## src/rtl/halt_controller_pkg.sv

```systemverilog
// Shared definitions for the halt controller: state encoding,
// state width and the default HALT opcode (also used by the decoder).
package halt_controller_pkg;

    localparam int STATE_W = 2;

    typedef enum logic [STATE_W-1:0] {
        ST_INIT   = 2'd0,
        ST_RUN    = 2'd1,
        ST_HALTED = 2'd2
    } state_t;

    localparam logic [5:0] HALT_OPCODE_DEF = 6'h3F;

endpackage

```

## src/rtl/halt_controller_if.sv

```systemverilog
// Processor-side bundle of the halt controller.
// master: drives opcode/instr_valid/resume; slave: drives the gating outputs.
interface halt_controller_if #(
    parameter int OPCODE_W = 6
);
    logic [OPCODE_W-1:0] opcode;
    logic                instr_valid;
    logic                resume;
    logic                pc_en;
    logic                wr_en_gate;
    logic                halted;
    logic [1:0]          state;

    modport master (
        output opcode, instr_valid, resume,
        input  pc_en, wr_en_gate, halted, state
    );

    modport slave (
        input  opcode, instr_valid, resume,
        output pc_en, wr_en_gate, halted, state
    );
endinterface

```

## src/rtl/halt_controller_sat_counter.sv

```systemverilog
// Saturating up-counter used for cycle_count (HALT_CYCLE_COUNT_EN only).
// Ports: i_clk, i_rst (sync, high), i_en (count), o_count (value).
`ifdef HALT_CYCLE_COUNT_EN
module sat_counter #(
    parameter int W = 32
) (
    input  logic         i_clk,
    input  logic         i_rst,
    input  logic         i_en,
    output logic [W-1:0] o_count
);
    logic [W-1:0] r_count;

    always_ff @(posedge i_clk) begin
        if (i_rst) begin
            r_count <= '0;
        end else if (i_en && (r_count != {W{1'b1}})) begin
            r_count <= r_count + 1'b1;
        end
    end

    assign o_count = r_count;
endmodule
`endif

```

## src/rtl/halt_controller.sv

```systemverilog
// Halt controller: INIT -> RUN -> HALTED FSM gating PC update and writes.
// Ports: clk, rst (sync, high), bus (halt_controller_if.slave:
// opcode, instr_valid, resume in; pc_en, wr_en_gate, halted, state out),
// cycle_count out when macro HALT_CYCLE_COUNT_EN is defined.
module halt_controller
    import halt_controller_pkg::*;
#(
    parameter int                  INIT_CYCLES = 1,
    parameter int                  OPCODE_W    = 6,
    parameter logic [OPCODE_W-1:0] HALT_OPCODE = HALT_OPCODE_DEF,
    parameter int                  CNT_W       = 32
) (
    input  logic             clk,
    input  logic             rst,
    halt_controller_if.slave bus
`ifdef HALT_CYCLE_COUNT_EN
    ,
    output logic [CNT_W-1:0] cycle_count
`endif
);
    localparam int ICW = (INIT_CYCLES < 1) ? 1 : $clog2(INIT_CYCLES + 1);

    state_t         r_state;
    logic [ICW-1:0] r_init_cnt;
    logic           w_hit;
    logic           w_pc_en;
    logic           w_wr_en;
    logic           w_halted;
    logic [1:0]     w_state;

    assign w_hit = bus.instr_valid && (bus.opcode == HALT_OPCODE);

    // INIT_CYCLES=0 and 1 both spend one cycle in INIT; N>1 spends N.
    always_ff @(posedge clk) begin
        if (rst) begin
            r_state    <= ST_INIT;
            r_init_cnt <= ICW'(INIT_CYCLES);
        end else begin
            case (r_state)
                ST_INIT: begin
                    if (r_init_cnt != '0) begin
                        r_init_cnt <= r_init_cnt - 1'b1;
                    end
                    if (r_init_cnt <= ICW'(1)) begin
                        r_state <= ST_RUN;
                    end
                end
                ST_RUN: begin
                    if (w_hit) begin
                        r_state <= ST_HALTED;
                    end
                end
                ST_HALTED: begin
                    if (bus.resume) begin
                        r_state <= ST_RUN;
                    end
                end
                default: begin
                    r_state    <= ST_INIT;
                    r_init_cnt <= ICW'(INIT_CYCLES);
                end
            endcase
        end
    end

    // Moore decode, plus same-cycle gating on halt hit and on resume.
    // rst forces the idle decode so nothing is enabled in a reset cycle.
    always_comb begin
        w_pc_en  = 1'b0;
        w_wr_en  = 1'b0;
        w_halted = 1'b0;
        w_state  = ST_INIT;
        if (!rst) begin
            case (r_state)
                ST_RUN: begin
                    w_pc_en = !w_hit;
                    w_wr_en = !w_hit;
                    w_state = ST_RUN;
                end
                ST_HALTED: begin
                    w_pc_en  = bus.resume;
                    w_halted = 1'b1;
                    w_state  = ST_HALTED;
                end
                default: begin
                    w_state = ST_INIT;
                end
            endcase
        end
    end

    assign bus.pc_en      = w_pc_en;
    assign bus.wr_en_gate = w_wr_en;
    assign bus.halted     = w_halted;
    assign bus.state      = w_state;

`ifdef HALT_CYCLE_COUNT_EN
    logic w_cnt_en;

    assign w_cnt_en = (r_state == ST_RUN);

    sat_counter #(
        .W (CNT_W)
    ) u_cnt (
        .i_clk   (clk),
        .i_rst   (rst),
        .i_en    (w_cnt_en),
        .o_count (cycle_count)
    );
`endif
endmodule

```

## src/flat_wrapper.sv

```systemverilog
// flat-port wrapper written by rule: the top's interface ports become plain ports
module halt_controller_flat import halt_controller_pkg::*;
#(
    parameter int                  INIT_CYCLES = 1,
    parameter int                  OPCODE_W    = 6,
    parameter logic [OPCODE_W-1:0] HALT_OPCODE = HALT_OPCODE_DEF,
    parameter int                  CNT_W       = 32
)
  (clk, rst, bus_opcode, bus_instr_valid, bus_resume, bus_pc_en, bus_wr_en_gate, bus_halted, bus_state);
  halt_controller_if #(.OPCODE_W(OPCODE_W)) bus_i ();
  input  logic clk;
  input  logic rst;
  input wire logic [$bits(bus_i.opcode)-1:0] bus_opcode;
  input wire logic [$bits(bus_i.instr_valid)-1:0] bus_instr_valid;
  input wire logic [$bits(bus_i.resume)-1:0] bus_resume;
  output wire logic [$bits(bus_i.pc_en)-1:0] bus_pc_en;
  output wire logic [$bits(bus_i.wr_en_gate)-1:0] bus_wr_en_gate;
  output wire logic [$bits(bus_i.halted)-1:0] bus_halted;
  output wire logic [$bits(bus_i.state)-1:0] bus_state;
  assign bus_i.opcode = bus_opcode;
  assign bus_i.instr_valid = bus_instr_valid;
  assign bus_i.resume = bus_resume;
  assign bus_pc_en = bus_i.pc_en;
  assign bus_wr_en_gate = bus_i.wr_en_gate;
  assign bus_halted = bus_i.halted;
  assign bus_state = bus_i.state;
  halt_controller #(.INIT_CYCLES(INIT_CYCLES), .OPCODE_W(OPCODE_W), .HALT_OPCODE(HALT_OPCODE), .CNT_W(CNT_W)) u_core (.clk(clk), .rst(rst), .bus(bus_i));
endmodule
```

## config.mk

```make
export PLATFORM = asap7
export DESIGN_NAME = halt_controller_flat
export DESIGN_NICKNAME = d
export VERILOG_FILES = /design/src/rtl/halt_controller_pkg.sv /design/src/rtl/halt_controller_if.sv /design/src/rtl/halt_controller_sat_counter.sv /design/src/rtl/halt_controller.sv /design/src/flat_wrapper.sv
export SDC_FILE = /design/constraint.sdc
export NUM_CORES = 1
export LEC_CHECK = 0
export BUFFER_PORTS_ARGS = -buffer_cell BUFx2_ASAP7_75t_R
export CAP_MARGIN = 20
export CORE_AREA = 2 2 6.1 6.3
export CORNER = TC
export CTS_CLUSTER_SIZE = 24
export DETAILED_ROUTE_END_ITERATION = 8
export DIE_AREA = 0 0 8.1 8.3
export PLACE_DENSITY = 0.39
export RECOVER_POWER = 100
export SLEW_MARGIN = 0
export SYNTH_ARGS = -nofsm -noshare
export SYNTH_HDL_FRONTEND = slang
export SYNTH_SLANG_ARGS = --single-unit
export TNS_END_PERCENT = 1
```

## constraint.sdc

```tcl
# times in ps, capacitances in fF
create_clock -name clk -period 210 [get_ports clk]
set_clock_uncertainty 15 [all_clocks]
set_input_delay 42 -clock clk [delete_from_list [all_inputs] [get_ports clk]]
set_output_delay 42 -clock clk [all_outputs]
set_load 0.5 [all_outputs]
```

After elaboration in Yosys (flattened, before gate mapping)
Cells that the tools add are included.
- register bits: 2
- input port bits: 10
- eq/ne operators: 5
- muxes and demuxes: 11
- reductions and logical operators: 4
- operators by type and width (operator ; number):
    6-bit equality test (second input constant) ; 1
    2-bit 2-to-1 mux ; 3
    2-bit one-hot mux with 3 select lines ; 1
    1-bit 2-to-1 mux ; 5
    2-bit one-hot mux with 2 select lines ; 1
    2-bit by 1-bit equality test with 1-bit output (second input constant) ; 1
    2-bit equality test (second input constant) ; 1
    2-bit logical NOT ; 1
    2-bit by 1-bit != test with 1-bit output (second input constant) ; 1
    2-bit != test (second input constant) ; 1
    1-bit one-hot mux with 2 select lines ; 1
    2-bit AND reduction ; 1
    1-bit logical AND ; 1
    1-bit logical NOT ; 1

Logic depth before layout (Yosys ltp)
Gate-level depths: netlist (run 1).
- depth after elaboration: 5
- mapped depth: 3

Least setup slack after synthesis (run 1)
Ideal clock, no wire load.
- path type: register to output
- start: reg u_core.r_state[1]
- end: out bus_pc_en
- data arrival time: 126.0 ps
- data required time: 153.0 ps
- slack: 27.0 ps
- stages on the path, launching flop included: 4
- path buffers: 0
- cells stage by stage: DFFHQNx1 > INVx1 > AND3x4 > AO32x1
- longest elaborated chain between the ends: 3
- RTL lines (item ; line ; text):
    start, declared ; halt_controller.sv:23 ; state_t r_state;
    start signal, assigned ; halt_controller.sv:36 ; r_state <= ST_INIT;
    start signal, assigned ; halt_controller.sv:45 ; r_state <= ST_RUN;
    start signal, assigned ; halt_controller.sv:50 ; r_state <= ST_HALTED;
    2-bit equality test or 2-bit by 1-bit equality test with 1-bit output (tied branches) ; halt_controller.sv:74 ; case (r_state)
    1-bit one-hot mux with 2 select lines (*) ; halt_controller.sv:74 ;
    1-bit 2-to-1 mux (*) ; halt_controller.sv:73 ; if (!rst) begin
    end, declared ; flat_wrapper.sv:16 ; output wire logic [$bits(bus_i.pc_en)-1:0] bus_pc_en;
Every way passes the cells marked *; elsewhere a longest branch is shown, timed or not.

Worst setup path after layout (run 1)
Ends and elaborated chain as after synthesis.

==> results of run 1 <==
==> area by class of cell <==
type / instances / area (sq um)
repair buffers: 15 / 1.15
multi-input cells: 12 / 1.27
clock buffers: 3 / 0.219
fillers: 84 / 11.9
flip-flops and latches: 2 / 0.583
well taps: 30 / 0.875
inverters: 4 / 0.190
==> through the flow <==
stage          area [sq um]  setup slack (ps)  instances  hold WS (ps)
4_1_cts                4.27             -29.2         66          23.5
5_1_grt                4.29             -34.5         66          23.4
6_report               4.29             -28.2         66          23.7
3_5_place_dp           3.92             -5.12         62          58.2
3_3_place_gp           3.92             -4.82         62          58.7
2_1_floorplan          2.10              27.0         19          37.4
==> per-layer routing <==
| layer | vias to the layer above | share of wire |
|---|---|---|
| M7 | - | 0 |
| M6 | 0 | 0 |
| M5 | 0 | 0.056 |
| M4 | 6 | 0.24 |
| M3 | 23 | 0.36 |
| M2 | 102 | 0.32 |
| M1 | 100 | - |
==> power by group through the flow <==
stage          Sequential (mW)  Clock, mW  Combinational (mW)
3_5_place_dp            0.0124          0             0.00828
6_report                0.0123     0.0201             0.00872
2_1_floorplan           0.0123          0             0.00365
5_1_grt                 0.0123     0.0217             0.00913
4_1_cts                 0.0122     0.0207             0.00879
3_3_place_gp            0.0124          0             0.00820
==> final timing paths <==
path / to / cells after the start
min: u_core.r_state[1] / 3
max: bus_pc_en / 4
max reg2reg: u_core.r_state[1] / 4
min reg2reg: u_core.r_state[1] / 2
==> kinds of logic (layout without fill, tap and decap cells) <==
kind of cell,after synthesis,in the layout,synth area share
AOI/OAI and AO/OA,4,4,0.208
buffers and inverters,5,22,0.118
DFF,2,2,0.278
and+or+nand+nor,8,8,0.396
==> placed cells by master (no fill, tap or decap) <==
cell type,count
AND2x2,3
AND3x1,2
AND3x4,1
AND4x1,1
AO21x1,1
AO32x1,2
BUFx2,14
BUFx3,4
DFFHQNx1,2
INVx1,3
INVx2,1
NAND2x1,1
OA211x2,1
==> critical path, stage by stage (launching register included) <==
cell and delay (ps):
DFFHQNx1 58, INVx1 14, AND3x4 29, AO32x1 29, BUFx3 18
==> what timing repair did <==
item | 4_1_cts | 5_1_grt
gates resized for setup | 3 | 1
endpoints found under the setup margin | 5 | 5
pin swaps | 1 | 0
setup buffers | 1 | 0
hold endpoints to repair | 0 | 0
==> results.tsv, run 1 <==
stage	metric	value	unit
run_status	status	finished with violations	
run_status	violations	setup timing	
detailed_routing	dr.pass1.iters	2	
logic_synthesis	yosysWarnings	1	
place	place.gp.congestion	0.474	
min_path	min_path_type	in -> reg	
final_layout	reg.largest.list	u_core.r_state x2	
floorplanning	fp.dieW	8.10	microns
timing	max_slew.worst_pin.slew	38.3	ps
place	dpl.hpwl	65.9	microns
timing	hold_viol	0	
timing	final-setup-viol-count	5	
clock_network	cts.sink_count	2	
detailed_routing	vias	231	
global_routing	track_usage	0.0144	
setup_path	path_max_fanout	4	
setup_path	r2r_slack	37	ps
detailed_routing	drc	0	
detailed_routing	first_iter_violations	1	
floorplanning	floorplan.initialDensity	0.130	
detailed_routing	m3_length	26	microns
global_routing	grt_max_degree	5	
final_layout	largest_reg_flops	2	
logic_synthesis	syn_nets	29	
floorplanning	core-area	16.2	sq um
final_layout	synthToLayoutAreaGrowth	104	%
floorplanning	rows	15	
global_routing	grt_pass1_wl	110	microns
timing	slew_violations	0	
clock_network	clk_latency	32	ps
logic_synthesis	synth_top_area_cell	DFFHQNx1	
power	irDropWorstVdd	1620	uV
logic_synthesis	syn_area_per_cell	0.111	sq um
final_layout	largest-register	u_core.r_state	
logic_synthesis	synth_area	2.10	sq um
min_path	holdCritStartpoint	bus_resume	
setup_path	end_kind	primary output	
global_routing	m3_usage	0.0223	
global_routing	top_usage_layer	M3	
detailed_routing	dr_wl_m4	17	microns
setup_path	cp.required	153	ps
logic_synthesis	ys_ff_latch	2	
clock_network	hold_buffers	0	
power	design_power_total	0.0412	mW
logic_synthesis	synth_cells	19	
final_layout	antenna_cells	0	
power	power_frac_clock	0.489	
setup_path	crit_arrival	181	ps
timing	fin_crit	238	ps
clock_network	cts_tree	done	
detailed_routing	wl_m2	23	microns
global_routing	use_m2	0.0181	
final_layout	drive_gt1_frac	0.667	
setup_path	cp-startpoint	u_core.r_state[1]	
floorplanning	io_pins	15	
global_routing	overflow	0	
logic_synthesis	yosysTopAreaCellShare	0.278	
clock_network	clockBufferDepth	2	
logic_synthesis	ys_seq_area_frac	0.278	
power	pwr-share-comb	0.212	
setup_path	crit_type	reg -> out	
logic_synthesis	ys_types	11	
timing	fin_crit_sh	1.13	
timing	finalSetupTns	-85.7	ps
logic_synthesis	synth_commonest_cells	4 x INVx1, 3 x AND2x2, 2 x AND3x1, 2 x AO32x1, 2 x DFFHQNx1	
global_routing	use_m4	0.0192	
place	numPortBuffers	14	
power	swShare	0.229	
logic_synthesis	ys_async_sr_fraction	0	
clock_network	clk_pin_slew_worst_paths	7	ps
final_layout	final_nets	48	
detailed_routing	wl	72	microns
clock_network	cts.htree.levels	1	
power	switching_power	0.00941	mW
detailed_routing	vias_per_cell	3.50	
clock_network	root_buffer	BUFx2	
logic_synthesis	synth_area_leaders	DFFHQNx1 28%, AND2x2 13%, AO32x1 11%	
final_layout	final_util	0.265	
floorplanning	die_h	8.30	microns
timing	setup_ws	-28.2	ps
detailed_routing	ant_nets	0	
timing	rsz0062_at_grt	yes	
setup_path	timing.rr.start	u_core.r_state[1]	
clock_network	cts_buffers	3	
floorplanning	dieArea	67.2	sq um
flow_run	maxCapViolCount	0	
power	p_per_area	9600	nW/um^2
timing	max_freq	4200	MHz
power	intPower	0.0318	mW
logic_synthesis	synth-main-ff-cell	DFFHQNx1	
logic_synthesis	synth_most_common_cell	INVx1	
detailed_routing	routedWlPerCell	1.09	microns
power	power_leakage	3.41	nW
global_routing	grt_pass1_vias	229	
setup_path	start_kind	register	
power	pwr-share-seq	0.299	
timing	maxSlewHeadroom	0.880	
(Power assumes the default switching activity.)
==> inputs of run 2 (changes only) <==
- CTS_BUF_LIST: not set -> BUFx2_ASAP7_75t_R BUFx4_ASAP7_75t_R BUFx8_ASAP7_75t_R
- TNS_END_PERCENT: 1 -> 100
- clock period: 210 -> 250 ps (I/O delays scaled with it)
==> run 2 against run 1 <==
Compared with the run above:
- the run now ends clean
- largest power group unchanged
- sequential share of layout area did not move
- routed wire length is 1.4% higher
- sequential cell count did not move
- register-to-register slack gained 42 ps
==> results.tsv, run 2 (synthesized netlist as in run 1, its figures left out) <==
stage	metric	value	unit	change
setup_path	cp_slowest_stage_delay	55	ps	-3 ps
power	p_per_area	7950	nW/um^2	-17%
timing	final-setup-viol-count	0		-5
power	power_leakage	3.34	nW	-2.2%
power	irDropWorstVdd	1430	uV	-12%
floorplanning	io_pins	15		unchanged
min_path	holdCritStartpoint	bus_resume		
detailed_routing	drc	0		unchanged
floorplanning	rows	15		unchanged
place	numPortBuffers	14		unchanged
flow_run	maxCapViolCount	0		unchanged
clock_network	ctsResizeCount	0		-3
timing	max_freq	4120	MHz	
timing	max_slew.worst_pin.slew	33.7	ps	-4.53 ps
final_layout	drive_gt1_frac	0.649		-0.0180
detailed_routing	vias	240		+3.9%
place	dpl.hpwl	65.9	microns	unchanged
clock_network	root_buffer	BUFx2		
detailed_routing	vias_per_cell	3.58		+2.3%
clock_network	clk_latency	33	ps	about the same
min_path	worstHoldPathCells	3		unchanged
clock_network	clockBufferDepth	2		unchanged
clock_network	cts.htree.levels	1		unchanged
detailed_routing	dr_wl_m4	17	microns	unchanged
timing	fin_crit_sh	0.970		
detailed_routing	ant_nets	0		unchanged
place	place.gp.congestion	0.474		-0.11%
setup_path	r2r_slack	79	ps	+42 ps
power	design_power_total	0.0341	mW	-17%
detailed_routing	m3_length	25	microns	-3.8%
floorplanning	core-area	16.2	sq um	unchanged
clock_network	clk_pin_slew_worst_paths	7	ps	about the same
final_layout	reg.largest.list	u_core.r_state x2		
final_layout	synthToLayoutAreaGrowth	104	%	unchanged
setup_path	end_kind	primary output		
global_routing	track_usage	0.0145		+0.000103
setup_path	path_cells	INVx1, AND3x4, AO32x1, BUFx2		
min_path	min_to	u_core.r_state[1]		
clock_network	cts_buffers	3		unchanged
final_layout	final_nets	49		+2.1%
timing	maxSlewHeadroom	0.895		+0.0141
global_routing	grt_pass1_wl	112	microns	+1.8%
setup_path	crit_slowest_cell	DFFHQNx1		
setup_path	timing.rr.start	u_core.r_state[1]		
setup_path	ff2ff_path_depth	4		unchanged
final_layout	largest_reg_flops	2		unchanged
min_path	min_path_type	in -> reg		
setup_path	crit_arrival	178	ps	-4 ps
global_routing	grt_pass1_vias	246		+7.4%
run_status	status	completed		
timing	hold_viol	0		unchanged
detailed_routing	dr.pass1.iters	1		-1
clock_network	cts.sink_count	2		unchanged
setup_path	crit_type	reg -> out		
timing	slew_violations	0		unchanged
detailed_routing	first_iter_violations	0		-1
floorplanning	fp.dieW	8.10	microns	unchanged
setup_path	r2r-end	u_core.r_state[1]		
floorplanning	dieArea	67.2	sq um	unchanged
timing	finalSetupTns	0	ps	+85.7 ps
final_layout	antenna_cells	0		unchanged
floorplanning	die_h	8.30	microns	unchanged
detailed_routing	routedWlPerCell	1.09	microns	-0.12%
clock_network	cts_tree	done		
setup_path	path_max_fanout	3		-1
final_layout	most-common-layout-cells	19 x BUFx2, 4 x INVx1, 3 x AND2x2		
floorplanning	floorplan.initialDensity	0.130		unchanged
timing	rsz0062_at_grt	no		
setup_path	cp.required	185	ps	+32 ps
final_layout	final_common_cell	BUFx2		
detailed_routing	wl	73	microns	+1.4%
global_routing	grt_max_degree	5		unchanged
final_layout	largest-register	u_core.r_state		
global_routing	overflow	0		unchanged
detailed_routing	wl_m2	25	microns	+8.7%
timing	fin_crit	243	ps	
setup_path	start_kind	register		
==> run 2: changes by cell type in the layout (fill, tap and decap cells not counted) <==
cell   previous run  this run
BUFx2            14        19
INVx2             1         0
INVx1             3         4
BUFx3             4         0
==> run 2: critical path, delay by kind of cell, from the launching register on <==
kind / cells / cell delay, ps
buf+inv: 2 / 32
compound gates: 1 / 29
simple gates: 1 / 28
flops: 1 / 55
==> run 2: area by class of cell <==
| class | count | area (sq um) |
|---|---|---|
| flip-flops and latches | 2 | 0.583 |
| clock buffers | 3 | 0.219 |
| inverters | 4 | 0.175 |
| repair buffers | 16 | 1.17 |
| multi-input cells | 12 | 1.27 |
| fillers | 88 | 11.9 |
| well taps | 30 | 0.875 |
==> run 2: timing repair <==
item / CTS / global route
endpoints found under the setup margin: 1 / 1
hold buffers: 0 / 0
setup buffers: 1 / 1
==> run 2: how the worst max path moves through the flow <==
stage                          end  slack (ps)               from
floorplan                bus_pc_en          57      bus_opcode[2]
detailed placement       bus_pc_en          19      bus_opcode[2]
global route        bus_wr_en_gate         0.3  u_core.r_state[0]
global placement         bus_pc_en          20      bus_opcode[2]
CTS                      bus_pc_en           1  u_core.r_state[1]
finish                   bus_pc_en           7  u_core.r_state[1]
==> run 2: report_power, final <==
part,internal [mW],total (mW),switching (mW)
clock,0.0120,0.0169,0.00499
combinational,0.00443,0.00689,0.00246
sequential,0.00992,0.0103,0.000345
total,0.0263,0.0341,0.00779
==> run 2: per-stage QoR <==
step                utilization  hold slack (ps)  setup slack, ps  cell area [sq um]  std cells
floorplan                     -             45.4             56.6               2.10         19
global placement          0.242             66.9             19.9               3.92         62
detailed placement        0.242             66.5             18.8               3.92         62
CTS                       0.261             31.5             1.15               4.23         66
global route              0.265             31.9            0.335               4.29         67
finish                    0.265             31.8             7.46               4.29         67
==> run 2: routing by layer <==
metal | vias up | part of all wire | track usage
M5 | 0 | 0.068 | 0.0143
M2 | 107 | 0.34 | 0.0201
M3 | 24 | 0.34 | 0.0218
M6 | 0 | 0 | 0
M4 | 7 | 0.23 | 0.0180
M1 | 102 | - | -
M7 | - | 0 | 0
